--- src/rtl/instr_fetch_unit.sv ---
// Fetch stage: owns the PC, issues reads to instruction memory, buffers responses in a
// 2-entry FIFO for decode. Optional perf counters are enabled by defining IFU_PERF_CNT_EN.
module instr_fetch_unit #(
  parameter logic [31:0] RESET_PC = 32'h0000_0000,
  parameter int          ADDR_W   = 8
) (
  input  logic              clk,
  input  logic              rst,
  output logic              imem_request,
  output logic              imem_we_re,
  output logic [3:0]        imem_mask,
  output logic [ADDR_W-1:0] imem_address,
  input  logic              imem_valid,
  input  logic [31:0]       imem_data,
  input  logic              redirect_valid,
  input  logic [31:0]       redirect_pc,
  output logic              if_valid,
  input  logic              if_ready,
  output logic [31:0]       if_instr,
  output logic [31:0]       if_pc
`ifdef IFU_PERF_CNT_EN
  ,
  output logic [31:0]       fetch_count,
  output logic [31:0]       stall_count
`endif
);

  logic [31:0] pc_q;
  logic [31:0] inflight_pc;
  logic        inflight;
  logic        active;
  logic [1:0]  count;
  logic [31:0] head_instr, head_pc;
  logic [31:0] tail_instr, tail_pc;

  logic        pop, push, issue;
  logic [1:0]  occupancy;

  assign pop  = if_valid && if_ready && !redirect_valid;
  assign push = imem_valid && inflight && !redirect_valid;

  // Occupancy after this cycle's push/pop; issuing only below 2 reserves a slot for the response.
  assign occupancy = count + {1'b0, push} - {1'b0, pop};
  assign issue     = active && !redirect_valid && (occupancy < 2'd2);

  assign imem_request = issue;
  assign imem_we_re   = 1'b0;
  assign imem_mask    = 4'b1111;
  assign imem_address = pc_q[ADDR_W+1:2];

  assign if_valid = (count != 2'd0) && !redirect_valid;
  assign if_instr = head_instr;
  assign if_pc    = head_pc;

  always_ff @(posedge clk or negedge rst) begin
    if (!rst) begin
      pc_q        <= RESET_PC;
      inflight_pc <= '0;
      inflight    <= 1'b0;
      active      <= 1'b0;
      count       <= '0;
      head_instr  <= '0;
      head_pc     <= '0;
      tail_instr  <= '0;
      tail_pc     <= '0;
    end else begin
      active <= 1'b1;
      if (redirect_valid) begin
        count    <= '0;
        inflight <= 1'b0;
        pc_q     <= redirect_pc & ~32'd3;
      end else begin
        inflight <= issue;
        if (issue) begin
          inflight_pc <= pc_q;
          pc_q        <= pc_q + 32'd4;
        end
        count <= occupancy;
        // A push lands at the head when the FIFO is (or is becoming) empty, otherwise at the tail.
        if (push && (count == 2'd0 || (pop && count == 2'd1))) begin
          head_instr <= imem_data;
          head_pc    <= inflight_pc;
        end else if (pop) begin
          head_instr <= tail_instr;
          head_pc    <= tail_pc;
        end
        if (push && !pop && count == 2'd1) begin
          tail_instr <= imem_data;
          tail_pc    <= inflight_pc;
        end
      end
    end
  end

`ifdef IFU_PERF_CNT_EN
  always_ff @(posedge clk or negedge rst) begin
    if (!rst) begin
      fetch_count <= '0;
      stall_count <= '0;
    end else begin
      if (pop)
        fetch_count <= fetch_count + 32'd1;
      if (if_valid && !if_ready)
        stall_count <= stall_count + 32'd1;
    end
  end
`endif

endmodule
--- config.mk ---
export PLATFORM = asap7
export DESIGN_NAME = instr_fetch_unit
export DESIGN_NICKNAME = d
export VERILOG_FILES = /design/src/rtl/instr_fetch_unit.sv
export SDC_FILE = /design/constraint.sdc
export NUM_CORES = 1
export LEC_CHECK = 0
export BUFFER_PORTS_ARGS = -buffer_cell BUFx3_ASAP7_75t_R
export CAP_MARGIN = 20
export CORE_MARGIN = 1.5
export CORE_UTILIZATION = 50
export CORNER = WC
export DETAILED_ROUTE_END_ITERATION = 16
export PLACE_DENSITY = 0.73
export SKIP_CTS_REPAIR_TIMING = 1
export SYNTH_ARGS = -nofsm -noshare
export SYNTH_HDL_FRONTEND = slang
export SYNTH_SLANG_ARGS = --single-unit
--- constraint.sdc ---
# times in ps, capacitances in fF
create_clock -name clk -period 640 [get_ports clk]
set_input_delay 64 -clock clk [delete_from_list [all_inputs] [get_ports clk]]
set_output_delay 64 -clock clk [all_outputs]
set_load 0.5 [all_outputs]
==> run metrics, run 1 <==
TritonCTS clock tree built; Synth async-reset ratio 1.00; Layout Skew 9.47 ps; total CTS buffers 17; vias in the first global route 8001; Pint ~530 µW; Core Area 255 µm²; CP Data Required Time 576 ps; drt drc 0; Power Total 737 µW; number of port buffers 138; clock buffer depth 2; largest net degree at the start of global routing 76; HP Class in2async; LEAKAGE 1.53 µW; Period Utilization, post-route 0.960; Antenna Cells 0; final HPWL from detailed placement 1840 µm; Routed WL ~2700 µm; main flop type after synthesis DFFASRHQNx1; PD cells 4500 nW/µm²; Vias/cell 6.92; Unique masters post-synth 36; VDD IR max 0.00213 V; Area growth syn-to-layout 26.7%; Die ar. 364 µm²; Slew @ Worst Pin approximately 230 ps; CP Class reg2out; Clock Power Share 0.298; Cell Area, Placed 150 µm²; Final setup viols 0; Slew headroom 0.287; register share of total power 0.460; fraction of final layout cells with drive strength greater than 1 0.330; clock slew at reported path FFs 25 ps; critical-path maximum fanout 20; sequential area share after synthesis 0.552; # nets final 1306; element type at the critical path end output pin; startpoint types flip-flop; FMAX between 1.5 and 2 GHz; Yosys top cell area share 0.552; Final Instance Area 164 µm²; Max-cap violations 0; Final Max Slew Viols 0; chip height 19.1 µm; initial detailed-routing violation count 336; M4 WL post-DR slightly above 300 µm; gp weighted congestion around 0.53; Tot GR Track Use 0.0878; combinational power share 0.242; synth warn 1; top cells by area, synth DFFASRHQNx1, AO21x1, INVx1; detailed-route via count 9472; switching share of total power 0.285; outcome finished, final reports clean; Synth area leader DFFASRHQNx1; most common cell after layout, fill and taps aside TIEHIx1; mean routed wirelength per cell 2.01 µm; Detail Route Antenna Nets 0; Final Hold Fails 0; Mean Syn Cell Area 0.156 µm²; Die Wd 19.1 µm; M2 Routed Length between 1000 and 1500 µm; clk sinks between 150 and 200; Net Sw Power 210 µW; most frequent cells in the layout TIEHIx1, DFFASRHQNx1, BUFx3; minimum clock period 614 ps; Arrival @ worst endpoint 550 ps; FP Rows 59; Cells after Synth between 800 and 900; boundary pin count 148; RSZ-0062 raised after global routing false; CTS HTree Levels 4; flops & latches, synth 188; gr ovfl total 0; Starting Density 0.505; Root Driver BUFx4; clock latency on the worst-skew pair 127 ps; first-pass GRT wire length 4230 µm; Synth Cell Area approximately 130 µm²; M3 routed WL 1300 µm; 1st-pass router iterations 4
[critical path, cell delays in order (launching register included)]
cell,delay (ps)
DFFASRHQNx1,87
BUFx3,47
NOR3x1,27
OR4x1,64
AND2x4,45
NAND2x2,29
INVx3,38
BUFx6f,49
BUFx3,33
[through the flow]
| stage | TNS [ps] | hold slack (ps) | setup WS, ps | instances | utilization |
|---|---|---|---|---|---|
| CTS | -16.1 | -43.9 | -16.1 | 1258 | 0.608 |
| finish | 0 | 7.33 | 25.8 | 1368 | 0.640 |
| global placement | 0 | 91.6 | 86.0 | 1226 | 0.585 |
| floorplan | 0 | 35.8 | 112 | 1022 | - |
| detailed placement | 0 | 91.9 | 85.4 | 1226 | 0.585 |
| global route | 0 | 2.01 | 1.96 | 1368 | 0.640 |
[kinds of logic after synthesis]
group | share of synthesized area
other | 0.000677
DFF | 0.552
buffers and inverters | 0.0893
and+or+nand+nor | 0.119
AOI/OAI and AO/OA | 0.239
[synthesized netlist by cell type, types with 2 or more instances]
| cell | instances |
|---|---|
| NOR2x1 | 36 |
| AO222x2 | 2 |
| AND2x2 | 36 |
| OAI21x1 | 3 |
| AND3x1 | 16 |
| DFFASRHQNx1 | 188 |
| NOR3x1 | 4 |
| AND4x1 | 4 |
| OR2x2 | 8 |
| BUFx3 | 5 |
| OR5x1 | 5 |
| INVx1 | 138 |
| BUFx6f | 3 |
| AO32x1 | 15 |
| AO21x1 | 96 |
| BUFx2 | 61 |
| OAI22x1 | 32 |
| AOI21x1 | 39 |
| OR3x1 | 16 |
| OA21x2 | 28 |
| OA211x2 | 2 |
| OR4x1 | 12 |
| AO211x2 | 2 |
| AO221x1 | 10 |
| OA222x2 | 30 |
| NAND2x1 | 27 |
[power groups by stage]
stage | registers [µW] | clock network (µW) | logic [µW]
floorplan | 338 | 0 | 109
global placement | 343 | 0 | 168
detailed placement | 344 | 0 | 170
CTS | 339 | 222 | 170
global route | 342 | 230 | 189
finish | 339 | 219 | 178
[per-layer routing]
metal,part of all wire,GRT usage,vias up
M1,-,-,3438
M7,0,0,-
M3,0.48,0.164,670
M6,0,0,0
M5,0.027,0.0195,0
M4,0.11,0.0250,84
M2,0.38,0.225,5280
[flip-flops by register name, summed over array words and instances (netlist names)]
name	flops
pc_q	30
inflight_pc	30
inflight	1
count	2
if_instr	32
active	1
if_pc	30
tail_pc	30
tail_instr	32
[area by class of cell]
class,instances,area [µm²]
tie cells,196,8.57
fillers,1344,91.9
well taps,118,3.44
clock buffers,23,4.40
repair buffers,266,22.0
flip-flops and latches,188,71.3
inverters,139,6.11
clock inverters,9,1.49
multi-input cells,429,46.3
[path summary, 6_finish.rpt]
path	cells past startpoint	slack, ps	startpoint	to
min in group clk	3	11	redirect_pc[22]	pc_q[22]
worst min register to register	1	83	inflight_pc[19]	tail_pc[19]
worst max register to register	6	73	pc_q[6]	pc_q[29]
worst min-delay path	4	7	rst	tail_instr[9]
worst max-delay path	8	26	count[0]	imem_request
max in group asynchronous	5	494	rst	if_instr[23]
No activity file was read; power rests on OpenSTA's default activity.
==> run 2: changes to the inputs <==
- RECOVER_POWER: not set -> 100
==> run 2 against run 1 <==
  * Maximum frequency is 0.23% higher
  * Critical path type unchanged
  * Register-to-register slack worse by 21 ps
  * Critical endpoint unchanged
  * The flow now finishes with violations (max-slew violations)
  * Global-route usage stayed put
==> run metrics, run 2 (synthesis gave the netlist of run 1 again) <==
outcome finished, violations left; initial detailed-routing violation count between 300 and 400; VDD IR max between 0.002 and 0.0025 V; Slew headroom -0.477; FMAX around 1.6 GHz; first-pass GRT wire length 4230 µm; Area growth syn-to-layout 25.6%; Routed WL 2740 µm; Layout Skew around 9.8 ps; combinational power share 0.231; clock latency on the worst-skew pair 127 ps; clock slew at reported path FFs 24 ps; Filler cells 1386; gr ovfl total 0; most frequent cells in the layout BUFx2, TIEHIx1, DFFASRHQNx1; most common cell after layout, fill and taps aside BUFx2; Die Wd 19.1 µm; clk sinks 188; number of port buffers 138; Tot GR Track Use 0.0878; Final setup viols 0; critical-path maximum fanout 20; largest net degree at the start of global routing 76; Antenna Cells 0; Slew @ Worst Pin 473 ps; final HPWL from detailed placement 1840 µm; CP Data Required Time 576 ps; fraction of final layout cells with drive strength greater than 1 0.329; vias in the first global route around 8000; CP Class reg2out; clock buffer depth 2; TritonCTS clock tree built; Final Hold Fails 0; drt drc 0; reg-to-reg critical path startpoint inflight; crit path from count[0]; Setup crit end imem_request; Arrival @ worst endpoint between 500 and 600 ps; FP Rows 59; element type at the critical path end output pin; LEAKAGE 1.48 µW; mean routed wirelength per cell 2.00 µm; switching share of total power 0.287; Power Total roughly 730 µW; Net Sw Power 209 µW; Core Area about 260 µm²; WHS Path Cells 3; Vias/cell 6.89; gp weighted congestion approximately 0.53; Final Max Slew Viols 246; Starting Density 0.505; Die ar. 364 µm²; RR Endpoint tail_instr[12]; boundary pin count 148; chip height around 19 µm; hold path start redirect_pc[22]; minimum clock period 613 ps; 1st-pass router iterations 6; Detail Route Antenna Nets 0; PD cells 4480 nW/µm²; RSZ-0062 raised after global routing false; Layout Utilization 0.635; register share of total power 0.468; Pint 516 µW; Root Driver BUFx4; CTS HTree Levels 4; HP Class in2reg; startpoint types flip-flop; # nets final 1306; FF-to-FF setup slack 52 ps; R2R depth 6; Period Utilization, post-route 0.957; detailed-route via count 9420; total CTS buffers 17; Max-cap violations 0; Clock Power Share 0.302; violated checks max-slew violations
run 2: cell count changes in the layout (fill, tap and decap cells not counted):
cell	delta
AO21x2	-1
AO21x1	+1
BUFx8	-2
BUFx2	+77
BUFx3	-71
BUFx6f	-1
BUFx5	-3
run 2: cell type report:
class                      instances  area [µm²]  share of cell area
clock inverter                     9        1.49             0.00917
sequential                       188        71.3               0.440
tap                              118        3.44              0.0212
multi-input combinational        429        46.2               0.285
timing repair buffer             266        20.6               0.127
inverter                         139        6.11              0.0377
clock buffer                      23        4.40              0.0272
tie                              196        8.57              0.0529
run 2: worst min-delay path by stage:
stage	end	slack [ps]
finish	pc_q[22]	10
detailed placement	tail_pc[19]	92
CTS	pc_q[8]	-44
global placement	tail_pc[5]	92
global route	pc_q[22]	3
floorplan	active	36
run 2: per-layer routing:
metal  vias to the layer above  global-route usage  routed length (µm)
M7                           -                   0                   0
M6                           0                   0                   0
M5                           0              0.0195                  75
M4                          87              0.0250                 305
M3                         655               0.164                1300
M2                        5240               0.225                1060
M1                        3438                   -                   -
run 2: per-stage QoR:
stage | instance area [µm²] | std cells | TNS [ps] | hold slack (ps) | setup slack, ps
global route | 162 | 1368 | 0 | 3.17 | 1.96
finish | 162 | 1368 | 0 | 10.0 | 27.2
CTS | 155 | 1258 | -16.1 | -43.9 | -16.1
floorplan | 138 | 1022 | 0 | 35.8 | 112
global placement | 150 | 1226 | 0 | 91.6 | 86.0
detailed placement | 150 | 1226 | 0 | 91.9 | 85.4
run 2: power groups by stage:
stage	clock network [µW]	registers, µW	logic, µW
2_1_floorplan	0	338	109
3_3_place_gp	0	343	168
3_5_place_dp	0	344	170
4_1_cts	222	339	170
5_1_grt	230	343	178
6_report	219	340	167
run 2: critical path: stages, from the launching register on:
cell and delay (ps):
DFFASRHQNx1 87, BUFx3 46, NOR3x1 27, OR4x1 64
AND2x4 45, NAND2x2 29, INVx3 37, BUFx6f 49
BUFx3 33
==> run 3: changes to the inputs <==
- REMOVE_ABC_BUFFERS: not set -> 1
==> run 3 against run 2 <==
  * The run still ends with max-slew violations unresolved
  * Sequential share of layout area up 0.14 points
  * Power down 1.2%
  * Critical endpoint unchanged
  * Combinational power about the same
  * Cell count unchanged
  * Via count down 1.0%
  * Largest cell class unchanged
  * Flip-flop and latch count unchanged
  * Hold slack worse by 2.8 ps
  * Core utilization down 0.20 points
  * Largest power group unchanged
==> run metrics, run 3 (synthesis gave the netlist of run 1 again) <==
FP Rows 59; gp weighted congestion 0.533; Max-cap violations 0; Final setup viols 0; crit path from count[1]; FF/Latch Area 71.3 µm²; Slew headroom -0.497; Die Wd 19.1 µm; first-pass GRT wire length about 4200 µm; startpoint types flip-flop; FMAX 1.65 GHz; Pint 508 µW; M4 WL post-DR slightly below 300 µm; switching share of total power 0.290; CTS HTree Levels 4; # nets final roughly 1300; Die ar. ~360 µm²; Period Utilization, post-route 0.946; combinational power share 0.232; most common cell after layout, fill and taps aside BUFx2; HP Class in2reg; fraction of final layout cells with drive strength greater than 1 0.330; Final Max Slew Viols 179; multi-input combinational cell area 46.3 µm²; LEAKAGE roughly 1.5 µW; DR top layer M5; Cell Count, Final, Fillers Out 1368; Net Sw Power 208 µW; Arrival @ worst endpoint about 540 ps; detailed-route via count 9323; hold path start redirect_pc[31]; Final Hold Fails 0; Starting Density 0.505; element type at the critical path end output pin; TritonCTS clock tree built; register share of total power 0.472; Root Driver BUFx4; chip height about 19 µm; drt drc 0; largest net degree at the start of global routing 85; Filler cells 1402; Slew @ Worst Pin 479 ps; Core Area 255 µm²; final HPWL from detailed placement roughly 1800 µm; number of port buffers 138; Vias/cell 6.82; vias in the first global route 7836; Layout Skew around 9.7 ps; 1st-pass router iterations 4; RSZ-0062 raised after global routing false; reg-to-reg critical path startpoint inflight; clock buffer depth 2; most frequent cells in the layout BUFx2, TIEHIx1, DFFASRHQNx1; Routed WL 2710 µm; outcome finished, violations left; placed cells 1229; final worst slack 34.4 ps; total CTS buffers 17; critical-path maximum fanout 29; Detail Route Antenna Nets 0; Place WS 82.1 ps; clk sinks 188; Power Total 717 µW; M2 Routed Length 1060 µm; initial detailed-routing violation count 253; Tot GR Track Use 0.0879; violated checks max-slew violations; Area growth syn-to-layout 25.2%; M3 routed WL around 1300 µm; Antenna Cells 0; Clock Power Share 0.296; gr ovfl total 0; setup TNS 0 ps; clock slew at reported path FFs approximately 26 ps; PD cells roughly 4400 nW/µm²; minimum clock period 606 ps; boundary pin count 148; Layout Utilization 0.633; CP Data Required Time around 580 ps; VDD IR max roughly 0.0018 V; CP Class reg2out; mean routed wirelength per cell between 1.5 and 2 µm; clock latency on the worst-skew pair approximately 130 ps
## run 3: changes by cell type in the layout (fill, tap and decap cells not counted), sizes merged
cell | before | now
BUF | 289 | 288
INV | 145 | 147
CKINVDC | 3 | 2
## run 3: final timing paths
path / endpoint / slack (ps) / cells past startpoint
max: imem_request / 34 / 6
min: pc_q[31] / 7 / 3
max reg2reg: if_pc[21] / 52 / 7
min reg2reg: tail_pc[4] / 85 / 1
max in group asynchronous: if_pc[2] / 329 / 5
min in group asynchronous: tail_pc[2] / 22 / 4
## run 3: area by class of cell
type / instances / share of cell area
Clock inverter: 10 / 0.00857
Tap cell: 118 / 0.0213
Timing Repair Buffer: 266 / 0.127
Tie cell: 196 / 0.0530
Sequential cell: 188 / 0.441
Clock buffer: 22 / 0.0253
Multi-Input combinational cell: 429 / 0.286
Inverter: 139 / 0.0378
## run 3: power groups by stage
stage	registers, µW	clock network (µW)	logic, µW
5_1_grt	342	223	178
3_5_place_dp	343	0	169
6_report	339	212	166
3_3_place_gp	343	0	168
4_1_cts	338	215	170
2_1_floorplan	338	0	105
## run 3: routing by layer
layer  vias up  GRT usage
M1        3438          -
M6           0          0
M4          74     0.0237
M7           -          0
M5           0     0.0214
M3         615      0.161
M2        5196      0.229
## run 3: critical path: stages, from the launching register on
cell,delay [ps]
DFFASRHQNx1,125
BUFx2,59
OR4x1,62
AND2x4,45
NAND2x2,27
INVx3,45
BUFx2,48
## run 3: metrics by stage
step / cell area [µm²] / hold WS (ps)
2_1_floorplan: 132 / 35.8
3_3_place_gp: 150 / 92.0
3_5_place_dp: 150 / 91.7
4_1_cts: 155 / -41.4
5_1_grt: 162 / 0.359
6_report: 162 / 7.21
